--- src/rtl/ramp_sequencer.sv ---
// Ramp sequencer: paces delta pulses into the ramp generator and
// mirrors its level so the ramp never wraps past 4095.
module ramp_sequencer #(
   parameter int PERIOD_W = 16
) (
   input  logic                clk,
   input  logic                rst_n,
   input  logic                start,
   input  logic                stop,
   input  logic [1:0]          cfg_Y,
   input  logic [PERIOD_W-1:0] cfg_period,
   input  logic [11:0]         cfg_steps,
   input  logic                cfg_mode,
   output logic                ramp_enb,
   output logic                delta,
   output logic [1:0]          Y,
   output logic [11:0]         level,
   output logic [11:0]         step_cnt,
   output logic                busy,
   output logic                done
);

   typedef enum logic [1:0] {IDLE, RUN, HOLD, CLR} state_t;

   state_t state, state_nx;

   logic [PERIOD_W-1:0] period_lat, period_in, cnt, cnt_nx;
   logic [11:0]         steps_lat, level_upd, level_nx, step_nx;
   logic                mode_lat;
   logic [12:0]         dy;
   logic                slot, sat, lim, term, latch;
   logic                ramp_enb_nx, delta_nx, busy_nx, done_nx;

   always_comb begin
      unique case (Y)
         2'b00:   dy = 13'd0;
         2'b01:   dy = 13'd1;
         2'b10:   dy = 13'd16;
         default: dy = 13'd1290;
      endcase
   end

   assign period_in = (cfg_period == '0) ? PERIOD_W'(1) : cfg_period;

   // Level the ramp holds after this edge; the saturation test looks
   // one step beyond it so back-to-back deltas never overshoot.
   assign level_upd = !ramp_enb ? 12'd0
                    : delta     ? level + dy[11:0]
                    :             level;

   assign sat   = ({1'b0, level_upd} + dy) > 13'd4095;
   assign lim   = (steps_lat != 12'd0) && (step_cnt == steps_lat);
   assign slot  = (state == RUN) && (cnt == '0);
   assign term  = slot && (sat || lim);
   assign latch = start && !stop && (state != CLR);

   always_comb begin
      state_nx = state;
      unique case (state)
         IDLE: if (start && !stop) state_nx = RUN;
         RUN: begin
            if (stop)       state_nx = IDLE;
            else if (start) state_nx = CLR;
            else if (term)  state_nx = mode_lat ? CLR : HOLD;
         end
         HOLD: begin
            if (stop)       state_nx = IDLE;
            else if (start) state_nx = CLR;
         end
         default: state_nx = stop ? IDLE : RUN;
      endcase
   end

   always_comb begin
      ramp_enb_nx = (state_nx == RUN) || (state_nx == HOLD);
      busy_nx     = (state_nx == RUN) || (state_nx == CLR);
      delta_nx    = slot && !term && (state_nx == RUN);
      done_nx     = term && !stop && !start;
      level_nx    = (state_nx == IDLE) ? 12'd0 : level_upd;

      step_nx = step_cnt;
      if ((state_nx == IDLE) || (state_nx == CLR))
         step_nx = 12'd0;
      else if (delta_nx)
         step_nx = step_cnt + 12'd1;

      cnt_nx = cnt;
      if ((state == IDLE) && (state_nx == RUN))
         cnt_nx = period_in - PERIOD_W'(1);
      else if ((state_nx == RUN) && ((state == CLR) || slot))
         cnt_nx = period_lat - PERIOD_W'(1);
      else if (state_nx == RUN)
         cnt_nx = cnt - PERIOD_W'(1);
   end

   always_ff @(posedge clk or negedge rst_n) begin
      if (!rst_n) begin
         state      <= IDLE;
         cnt        <= '0;
         period_lat <= '0;
         steps_lat  <= 12'd0;
         mode_lat   <= 1'b0;
         Y          <= 2'b00;
         ramp_enb   <= 1'b0;
         delta      <= 1'b0;
         level      <= 12'd0;
         step_cnt   <= 12'd0;
         busy       <= 1'b0;
         done       <= 1'b0;
      end else begin
         state    <= state_nx;
         cnt      <= cnt_nx;
         ramp_enb <= ramp_enb_nx;
         delta    <= delta_nx;
         level    <= level_nx;
         step_cnt <= step_nx;
         busy     <= busy_nx;
         done     <= done_nx;
         if (latch) begin
            Y          <= cfg_Y;
            period_lat <= period_in;
            steps_lat  <= cfg_steps;
            mode_lat   <= cfg_mode;
         end
      end
   end

endmodule

--- config.mk ---
export PLATFORM = ihp-sg13g2
export DESIGN_NAME = ramp_sequencer
export DESIGN_NICKNAME = d
export VERILOG_FILES = /design/src/rtl/ramp_sequencer.sv
export SDC_FILE = /design/constraint.sdc
export NUM_CORES = 1
export LEC_CHECK = 0
export BUFFER_PORTS_ARGS = -buffer_cell sg13g2_buf_2
export CORE_ASPECT_RATIO = 0.8
export CORE_MARGIN = 30
export CORE_UTILIZATION = 40
export CTS_BUF_LIST = sg13g2_buf_8
export CTS_CLUSTER_SIZE = 6
export DETAILED_ROUTE_END_ITERATION = 12
export SLEW_MARGIN = 20
export SYNTH_ARGS = -nofsm -noshare
export SYNTH_HDL_FRONTEND = slang
export SYNTH_SLANG_ARGS = --single-unit
--- constraint.sdc ---
create_clock -name clk -period 4.98 [get_ports clk]
set_clock_uncertainty 0.05 [all_clocks]
set_input_delay 0.996 -clock clk [delete_from_list [all_inputs] [get_ports clk]]
set_output_delay 0.996 -clock clk [all_outputs]
set_load 0.01 [all_outputs]
==> metrics.csv, run 1 <==
stage;metric;value;unit
cells_and_area;drive_above_1_share;13.35;%
timing;finalHoldViolCount;0;
drt;via_per_inst;6.571;
timing;tns;0;ns
timing;worst_pin_slew;0.4627;ns
timing;fmax;294.6;MHz
timing;slew_violations;0;
cells_and_area;final_cell_mix;dfrbpq_1 (76), buf_2 (64), nand2_1 (46), nor2_1 (44), mux2_1 (43);
timing;fin_hold_ws;0.2518;ns
timing;min_period_over_period;68.17;%
cells_and_area;final_core_util;44.19;%
synthesis;synth_nets;595;
drt;num_vias;4232;
synthesis;synth_area_per_cell;15.98;µm²
timing;slew_headroom;81.55;%
cts;cts_sinks;76;
critical_path;crit_type;reg -> reg;
cts;post_cts_resized;0;
run_status;status;finished, violations left;
cells_and_area;insertedDiodeCount;0;
cts;ctsHoldBuffers;0;
critical_path;cpPeakStageDelay;0.46;ns
placed_design;port_buffers;64;
flow_run;drv_cap;0;
die;ios;65;
critical_path;cp-end-kind;flop;
cells_and_area;nets;677;
critical_path;path_max_fanout;7;
die;taps;0;
die;core_area;0.02204;mm²
synthesis;ys_seq_area_share;41.61;%
cts;clk_path_buf_depth;2;
critical_path;crit_slowest_cell;nor4_1;
drt;detail_route.wl_per_cell;29.07;µm
timing;fin_crit;3.395;ns
critical_path;critPathLaunchType;flop;
critical_path;crit_chain;buf_1 > buf_1 > o21ai_1 > a21o_1 > a21oi_2 > a221oi_1 > mux2_1 > a221oi_1 > buf_1 > nand2b_1 > a221oi_1 > nor4_1 > buf_1 > nand3_1 > or4_1 > nand3_1;
synthesis;netlist.area_leader.share;41.61;%
drt;drt-metal2-wl;9412;µm
global_routing;grt_pass1_vias;4395;
drt;drt-total-wl;18720;µm
critical_path;crit_buf_inv;4;
hold_path;hold_start;cnt[7]$_DFFE_PN0P_;
cts;clock_latency;0.23;ns
power_and_ir_drop;p_leak;819.1;nW
global_routing;gr-total-overflow;0;
timing;rsz0062_at_grt;false;
synthesis;synth_warnings;1;
global_routing;grt_start_max_net_pins;17;
cells_and_area;area_growth;8.820;%
global_routing;antenna_found_initial;0;
synthesis;synth_cell_types;33;
die;start_util;40.61;%
critical_path;critPathTopFamily;simple AND/OR/NAND/NOR gates;
run_status;violations;fanout limit;
power_and_ir_drop;power;1.718;mW
die;core.rowCount;35;
critical_path;cpMostUsedCell;buf_1;
placed_design;placed_cells;623;
critical_path;required;5.04;ns
drt;wl_metal4;396;µm
die;die_w;227.2;µm
synthesis;syn-cell-area;0.008949;mm²
die;dieArea;0.04403;mm²
power_and_ir_drop;peakVddDrop;0.002017;V
synthesis;ys_top_cells_by_area;dfrbpq_1 (42%), mux2_1 (8.7%), o21ai_1 (4.3%);
cts;clk_pin_slew;0.03;ns
cells_and_area;layout_commonest_cell;dfrbpq_1;
drt;first_pass_iters;4;
global_routing;grt_use_total;5.735;%
critical_path;cp.arrival;3.45;ns
drt;metal3_wirelength;8884;µm
cts;postCtsSetupRepairBufs;0;
timing;fanout_violations;1;
cts;cts_buffers;17;
placed_design;gp_congestion;0.5271;
synthesis;synth_top_area_cell;dfrbpq_1;
synthesis;syn_inst;560;
timing;setup_viol;0;
global_routing;grt_pass1_wl;28880;µm
drt;post-route-drc-count;0;
die;die_height;193.8;µm
synthesis;synthFlopType;dfrbpq_1;
cts;cts_tree;done;
power_and_ir_drop;powerDensity;176.4;mW/mm²
cells_and_area;stdcell_count;644;
cts;clockRootBuffer;buf_8;
drt;ant_nets;0;
critical_path;r2r-start;level[4]$_DFF_PN0_;
synthesis;synth-seq-cells;76;
drt;drtIter0Drc;212;
drt;maxUsedRoutingLayer;Metal5;
critical_path;startpoint;level[4]$_DFF_PN0_;
cts;htree_levels;4;
hold_path;min_path_type;reg -> reg;
placed_design;dpl.hpwl;14960;µm
==> stage by stage <==
step | cell area [µm²] | setup WS (ns)
5_1_grt | 9738 | 1.355
3_5_place_dp | 9315 | 1.655
2_1_floorplan | 8949 | 2.331
4_1_cts | 9738 | 1.658
3_3_place_gp | 9315 | 1.754
6_report | 9738 | 1.585
==> final timing paths <==
check,cells past startpoint,to,slack [ns]
min in group asynchronous,1,period_lat[1]$_DFFE_PN0P_,0.93
min reg2reg,2,cnt[7]$_DFFE_PN0P_,0.25
max,16,cnt[13]$_DFFE_PN0P_,1.59
max in group asynchronous,4,level[7]$_DFF_PN0_,3.18
max reg2reg,16,cnt[13]$_DFFE_PN0P_,1.59
min,2,cnt[7]$_DFFE_PN0P_,0.25
==> cell families (layout without fill, tap and decap cells) <==
| group | count (synthesis) | count (layout) | share of synthesized area [%] |
|---|---|---|---|
| simple gates | 226 | 226 | 22.91 |
| xor+xnor | 43 | 43 | 6.975 |
| flops | 76 | 76 | 41.61 |
| mux | 43 | 43 | 8.719 |
| compound gates | 106 | 106 | 12.59 |
| buf+inv | 66 | 150 | 7.198 |
==> synth_stat cells, drive strengths merged (6+ instances only) <==
master,n
inv,23
a21oi,25
nand4,9
a21o,15
and3,13
and2,28
nor2,44
xnor2,21
buf,43
nand2,46
mux2,43
nor3,11
o21ai,42
nand3,23
nor4,13
xor2,22
nor2b,6
or2,11
a22oi,9
nand2b,7
a221oi,15
dfrbpq,76
==> routing by layer <==
layer,global-route usage [%],vias up
Metal5,0,-
Metal4,0,4
Metal3,9.718,94
Metal2,13.63,1969
Metal1,-,2165
==> area by class of cell <==
cell class	count	area (µm²)
fill	1322	12300
clock inverter	4	21.77
inverter	23	125.2
timing repair buffer	106	885.4
clock buffer	17	401.0
multi-input combinational	418	4581
sequential	76	3723
==> report_power, final <==
| group | switching [mW] | internal, mW |
|---|---|---|
| Combinational | 0.157 | 0.143 |
| Clock | 0.164 | 0.250 |
| Sequential | 0.0545 | 0.948 |
| Total | 0.376 | 1.34 |
==> state kept, by name (all words and copies together) (netlist names) <==
register / count
cnt: 16
busy: 1
done: 1
state: 1
delta: 1
steps_lat: 12
period_lat: 16
level: 12
mode_lat: 1
Y: 2
ramp_enb: 1
step_cnt: 12
==> worst reg2reg max path, stage by stage, from the launching register on <==
cell,delay [ns]
dfrbpq_1,0.20
buf_1,0.12
buf_1,0.15
o21ai_1,0.14
a21o_1,0.13
a21oi_2,0.08
a221oi_1,0.20
mux2_1,0.20
a221oi_1,0.24
buf_1,0.23
nand2b_1,0.15
a221oi_1,0.23
nor4_1,0.46
buf_1,0.23
nand3_1,0.19
or4_1,0.24
nand3_1,0.04
Note: power is estimated with default switching activity, not from simulation.
==> run 2: changes to the inputs <==
==> constraint.sdc (replaced) <==
create_clock -name clk -period 3.25 [get_ports clk]
set_clock_uncertainty 0.05 [all_clocks]
set_input_delay 0.65 -clock clk [delete_from_list [all_inputs] [get_ports clk]]
set_output_delay 0.65 -clock clk [all_outputs]
set_load 0.01 [all_outputs]
==> run 2 against run 1 <==
  * The run still ends with fanout limit unresolved
  * Count of clock-buffer cells in the layout stayed put
  * Wire length rose by 1.1%
  * Sequential cell count did not move
  * Sequential share of layout area fell by 0.17 points
  * Largest cell class unchanged
  * Register-to-register slack got worse by 1.3 ns
==> metrics.csv, run 2 (synthesis gave the netlist of run 1 again) <==
stage;metric;value;unit
cells_and_area;layout_commonest_cell;dfrbpq_1;
global_routing;antenna_found_initial;0;
cts;cts_tree;done;
cells_and_area;nets;681;
cells_and_area;area_growth;9.307;%
critical_path;crit_type;reg -> reg;
critical_path;crit_chain;and4_1 > nand3_1 > a21oi_1 > xnor2_1 > a221oi_1 > nand3_1 > o21ai_1 > buf_2 > buf_1 > o21ai_1 > nor4_2 > nand3_1 > or4_1 > nand3_1;
cts;clk_path_buf_depth;2;
critical_path;crit_buf_inv;2;
cts;cts_buffers;17;
power_and_ir_drop;powerDensity;269.5;mW/mm²
timing;slew_headroom;84.05;%
die;ios;65;
critical_path;r2r-start;level[0]$_DFF_PN0_;
cells_and_area;fill_cells;1365;
die;dieArea;0.04403;mm²
die;start_util;40.61;%
flow_run;drv_cap;0;
die;die_w;227.2;µm
cells_and_area;final_area;0.009781;mm²
die;taps;0;
power_and_ir_drop;switching_share;21.90;%
global_routing;gr-total-overflow;0;
hold_path;min_path_type;reg -> reg;
die;core.rowCount;35;
die;core_area;0.02204;mm²
power_and_ir_drop;clkPwrFrac;24.2;%
timing;finalHoldViolCount;0;
cells_and_area;insertedDiodeCount;0;
cells_and_area;drive_above_1_share;13.73;%
timing;tns;0;ns
drt;wl_metal4;505;µm
critical_path;cp-end-kind;flop;
drt;num_vias;4237;
drt;via_per_inst;6.539;
cts;clock_latency;0.23;ns
critical_path;required;3.31;ns
placed_design;gp_congestion;0.5229;
critical_path;cpMostUsedCell;nand3_1;
power_and_ir_drop;internal_power;2.058;mW
global_routing;grt_pass1_vias;4500;
critical_path;cpPeakStageDelay;0.29;ns
critical_path;cp.arrival;3.07;ns
drt;metal3_wirelength;9013;µm
drt;ant_nets;0;
run_status;status;finished, violations left;
drt;detail_route.wl_per_cell;29.19;µm
power_and_ir_drop;comb_power_share;17.6;%
timing;setup_viol;0;
power_and_ir_drop;peakVddDrop;0.004863;V
timing;fmax;332.6;MHz
cells_and_area;regArea;0.003723;mm²
drt;drtIter0Drc;161;
power_and_ir_drop;p_leak;805.5;nW
run_status;violations;fanout limit;
global_routing;grt_start_max_net_pins;17;
cells_and_area;multi_input_area;0.004592;mm²
placed_design;dpl.hpwl;15050;µm
hold_path;hold_start;cnt[7]$_DFFE_PN0P_;
timing;fin_crit;3.007;ns
drt;post-route-drc-count;0;
power_and_ir_drop;power.share.sequential;58.2;%
timing;slew_violations;0;
placed_design;port_buffers;64;
critical_path;startpoint;level[0]$_DFF_PN0_;
drt;drt-metal2-wl;9399;µm
placed_design;placed_cell_area;0.009339;mm²
critical_path;crit_slowest_cell;nor4_2;
cts;clk_pin_slew;0.03;ns
critical_path;critPathLaunchType;flop;
cts;clockRootBuffer;buf_8;
timing;fanout_violations;1;
drt;first_pass_iters;4;
die;die_height;193.8;µm
power_and_ir_drop;p_switching;577.3;µW
timing;rsz0062_at_grt;false;
cells_and_area;final_cell_mix;dfrbpq_1 (76), buf_2 (66), nand2_1 (46), nor2_1 (44), buf_1 (44);
cts;ctsHoldBuffers;0;
global_routing;grt_use_total;5.810;%
cts;cts_sinks;76;
cts;htree_levels;4;
timing;min_period_over_period;92.52;%
timing;worst_pin_slew;0.4000;ns
critical_path;path_max_fanout;8;
power_and_ir_drop;power;2.636;mW
critical_path;critPathTopFamily;simple AND/OR/NAND/NOR gates;
drt;drt-total-wl;18920;µm
cells_and_area;reg.largest.list;cnt x16, period_lat x16;
global_routing;grt_pass1_wl;29230;µm
run 2: per-layer routing:
| metal | share of wire [%] | global-route usage, % | vias to the layer above |
|---|---|---|---|
| Metal5 | 0 | 0 | - |
| Metal4 | 2.7 | 0.06088 | 0 |
| Metal3 | 48 | 9.803 | 102 |
| Metal2 | 50 | 13.80 | 1954 |
| Metal1 | - | - | 2181 |
run 2: worst paths after layout:
| check | end | slack [ns] | cells past startpoint |
|---|---|---|---|
| worst min register to register | cnt[7]$_DFFE_PN0P_ | 0.25 | 2 |
| worst max register to register | cnt[13]$_DFFE_PN0P_ | 0.24 | 14 |
| min in group asynchronous | steps_lat[3]$_DFFE_PN0P_ | 0.62 | 1 |
| worst min-delay path | cnt[7]$_DFFE_PN0P_ | 0.25 | 2 |
| worst max-delay path | cnt[13]$_DFFE_PN0P_ | 0.24 | 14 |
| max in group asynchronous | done$_DFF_PN0_ | 1.96 | 3 |
run 2: power by group through the flow:
stage,clock (mW),sequential (mW),combinational [mW]
3_5_place_dp,0,1.54,0.455
2_1_floorplan,0,1.51,0.371
5_1_grt,0.689,1.55,0.515
3_3_place_gp,0,1.54,0.447
6_report,0.638,1.53,0.465
4_1_cts,0.657,1.53,0.458
run 2: worst min-delay path: stages, from the launching register on:
cell and delay [ns]:
dfrbpq_1 0.19, nand2_1 0.04, o21ai_1 0.04
run 2: what timing repair did:
item                                    in CTS  in global routing
resized for setup                            0                  1
hold endpoints to repair                     0                  0
endpoints found under the setup margin       0                 10
setup buffers                                0                  1
run 2: area by class of cell:
class	count	area share, %
Clock buffer	17	4.099
Clock inverter	4	0.2226
Inverter	23	1.280
Multi-Input combinational cell	418	46.95
Sequential cell	76	38.06
Timing Repair Buffer	110	9.386
run 2: metrics by stage:
stage / setup WS [ns] / hold slack (ns) / cells / util, %
2_1_floorplan: 0.7528 / 0.2209 / 560 / -
3_3_place_gp: 0.2733 / 0.2463 / 626 / 42.38
3_5_place_dp: 0.2089 / 0.2441 / 626 / 42.38
4_1_cts: 0.1923 / 0.2534 / 647 / 44.30
5_1_grt: 0.01616 / 0.2765 / 648 / 44.39
6_report: 0.2431 / 0.2510 / 648 / 44.39
==> run 3: changes to the inputs <==
--- a/config.mk
+++ b/config.mk
@@ -9,7 +9,7 @@
 export CORE_ASPECT_RATIO = 0.8
 export CORE_MARGIN = 30
 export CORE_UTILIZATION = 40
-export CTS_BUF_LIST = sg13g2_buf_8
+export CTS_BUF_LIST = sg13g2_buf_16
 export CTS_CLUSTER_SIZE = 6
 export DETAILED_ROUTE_END_ITERATION = 12
 export SLEW_MARGIN = 20
==> run 3 against run 2 <==
  * The run still ends with fanout limit unresolved
  * Sequential power barely moved
  * Die area unchanged
  * Critical path depth unchanged
  * Clock power grew 68%
  * Cell count unchanged
  * Via count is essentially flat
  * Total power is 17% higher
  * Global-route usage about the same
  * Fmax increased by 1.2%
  * Sequential share of layout area is 1.4 points lower
  * Highest routed layer is now Metal5
==> metrics.csv, run 3 (synthesis gave the netlist of run 1 again) <==
stage;metric;value;unit
cells_and_area;nets;681;
critical_path;cpPeakStageDelay;0.28;ns
critical_path;cp.arrival;3.02;ns
global_routing;grt_use_total;5.792;%
timing;fanout_violations;1;
critical_path;required;3.30;ns
die;ios;65;
cells_and_area;reg.largest.list;cnt x16, period_lat x16;
hold_path;hold_start;cnt[7]$_DFFE_PN0P_;
global_routing;grt_pass1_vias;4505;
drt;via_per_inst;6.542;
critical_path;startpoint;level[0]$_DFF_PN0_;
critical_path;critPathLaunchType;flop;
global_routing;gr-total-overflow;0;
timing;slew_headroom;83.82;%
cells_and_area;final_cell_mix;dfrbpq_1 (76), buf_2 (66), nand2_1 (46), nor2_1 (44), buf_1 (44);
die;start_util;40.61;%
die;core_area;0.02204;mm²
cts;clk_path_buf_depth;2;
cells_and_area;insertedDiodeCount;0;
timing;fmax;336.5;MHz
critical_path;cp-end-kind;flop;
placed_design;placed_cells;626;
critical_path;r2r-start;level[0]$_DFF_PN0_;
die;die_height;193.8;µm
timing;setup_viol;0;
cells_and_area;area_growth;13.44;%
run_status;violations;fanout limit;
timing;worst_pin_slew;0.4057;ns
timing;slew_violations;0;
timing;min_period_over_period;91.45;%
cts;clock_latency;0.22;ns
placed_design;port_buffers;64;
global_routing;grt_pass1_wl;29150;µm
drt;wl_metal4;590;µm
critical_path;crit_type;reg -> reg;
global_routing;antenna_found_initial;0;
drt;num_vias;4239;
drt;metal3_wirelength;8934;µm
timing;rsz0062_at_grt;false;
drt;ant_nets;0;
cts;clk_pin_slew;0.02;ns
global_routing;grt_start_max_net_pins;17;
hold_path;min_path_type;reg -> reg;
drt;post-route-drc-count;0;
die;die_w;227.2;µm
critical_path;cpMostUsedCell;nand3_1;
drt;drtIter0Drc;152;
cts;cts_buffers;17;
cts;ctsHoldBuffers;0;
placed_design;dpl.hpwl;15050;µm
die;core.rowCount;35;
drt;detail_route.wl_per_cell;29.14;µm
timing;fin_crit;2.972;ns
critical_path;crit_chain;and4_1 > nand3_1 > a21oi_1 > xnor2_1 > a221oi_1 > nand3_1 > o21ai_1 > buf_2 > buf_1 > o21ai_1 > nor4_2 > nand3_1 > or4_1 > nand3_1;
drt;drt-total-wl;18880;µm
die;dieArea;0.04403;mm²
cts;cts_sinks;76;
drt;drt-metal2-wl;9311;µm
power_and_ir_drop;powerDensity;302.7;mW/mm²
power_and_ir_drop;peakVddDrop;0.008377;V
cts;clockRootBuffer;buf_16;
critical_path;reg2reg_setup_slack;0.28;ns
timing;tns;0;ns
cts;htree_levels;4;
placed_design;gp_congestion;0.5229;
flow_run;drv_cap;0;
cells_and_area;layout_commonest_cell;dfrbpq_1;
run_status;status;finished, violations left;
critical_path;crit_slowest_cell;nor4_2;
critical_path;path_max_fanout;8;
cells_and_area;drive_above_1_share;13.73;%
cells_and_area;fill_cells;1331;
power_and_ir_drop;p_leak;795.5;nW
cells_and_area;stdcell_count;648;
cts;cts_tree;done;
timing;finalHoldViolCount;0;
drt;first_pass_iters;4;
die;taps;0;
## run 3: cell types whose count changed in the layout (fill, tap and decap cells not counted)
cell and delta:
buf_8 -17, buf_16 +17
## run 3: area by class of cell
class / instances / area, µm² / area share (%)
timing repair buffer: 110 / 918.1 / 9.044
clock buffer: 17 / 771.1 / 7.596
sequential: 76 / 3723 / 36.68
inverter: 23 / 125.2 / 1.233
multi-input combinational: 418 / 4592 / 45.24
clock inverter: 4 / 21.77 / 0.2145
## run 3: worst paths after layout
kind,end,cells past startpoint
min,cnt[7]$_DFFE_PN0P_,2
max in group asynchronous,level[4]$_DFF_PN0_,3
min reg2reg,cnt[7]$_DFFE_PN0P_,2
max,cnt[13]$_DFFE_PN0P_,14
min in group asynchronous,steps_lat[2]$_DFFE_PN0P_,1
max reg2reg,cnt[13]$_DFFE_PN0P_,14
## run 3: per-stage QoR
stage | util, % | hold WS [ns] | setup WS, ns | cell area (µm²) | total power, mW
2_1_floorplan | - | 0.2209 | 0.7528 | 8949 | 1.881
3_3_place_gp | 42.38 | 0.2463 | 0.2733 | 9339 | 1.990
3_5_place_dp | 42.38 | 0.2441 | 0.2089 | 9339 | 1.999
4_1_cts | 45.98 | 0.2518 | 0.1985 | 10130 | 3.083
5_1_grt | 46.07 | 0.2746 | 0.02363 | 10150 | 3.182
6_report | 46.07 | 0.2512 | 0.2780 | 10150 | 3.072
## run 3: timing repair
action                                  in CTS  in global routing
gates resized for setup                      0                  1
endpoints found under the setup margin       0                 10
setup buffers                                0                  1
## run 3: worst max-delay path, delay by kind of cell, from the launching register on
kind | cells | cell delay, ns
buffers and inverters | 2 | 0.29
xor gates and xnor gates | 1 | 0.08
and+or+nand+nor | 7 | 1.50
AOI/OAI and AO/OA | 4 | 0.66
DFF | 1 | 0.26
## run 3: power breakdown
part | switching, mW | internal [mW] | total (mW)
Sequential | 0.0800 | 1.45 | 1.53
Clock | 0.316 | 0.757 | 1.07
Combinational | 0.242 | 0.222 | 0.464
## run 3: layer usage
layer / vias to the layer above / GRT usage (%) / share of wire (%)
Metal1: 2186 / - / -
Metal2: 1948 / 13.71 / 49
Metal3: 103 / 9.811 / 47
Metal4: 2 / 0.06088 / 3.1
Metal5: - / 0 / 0.23
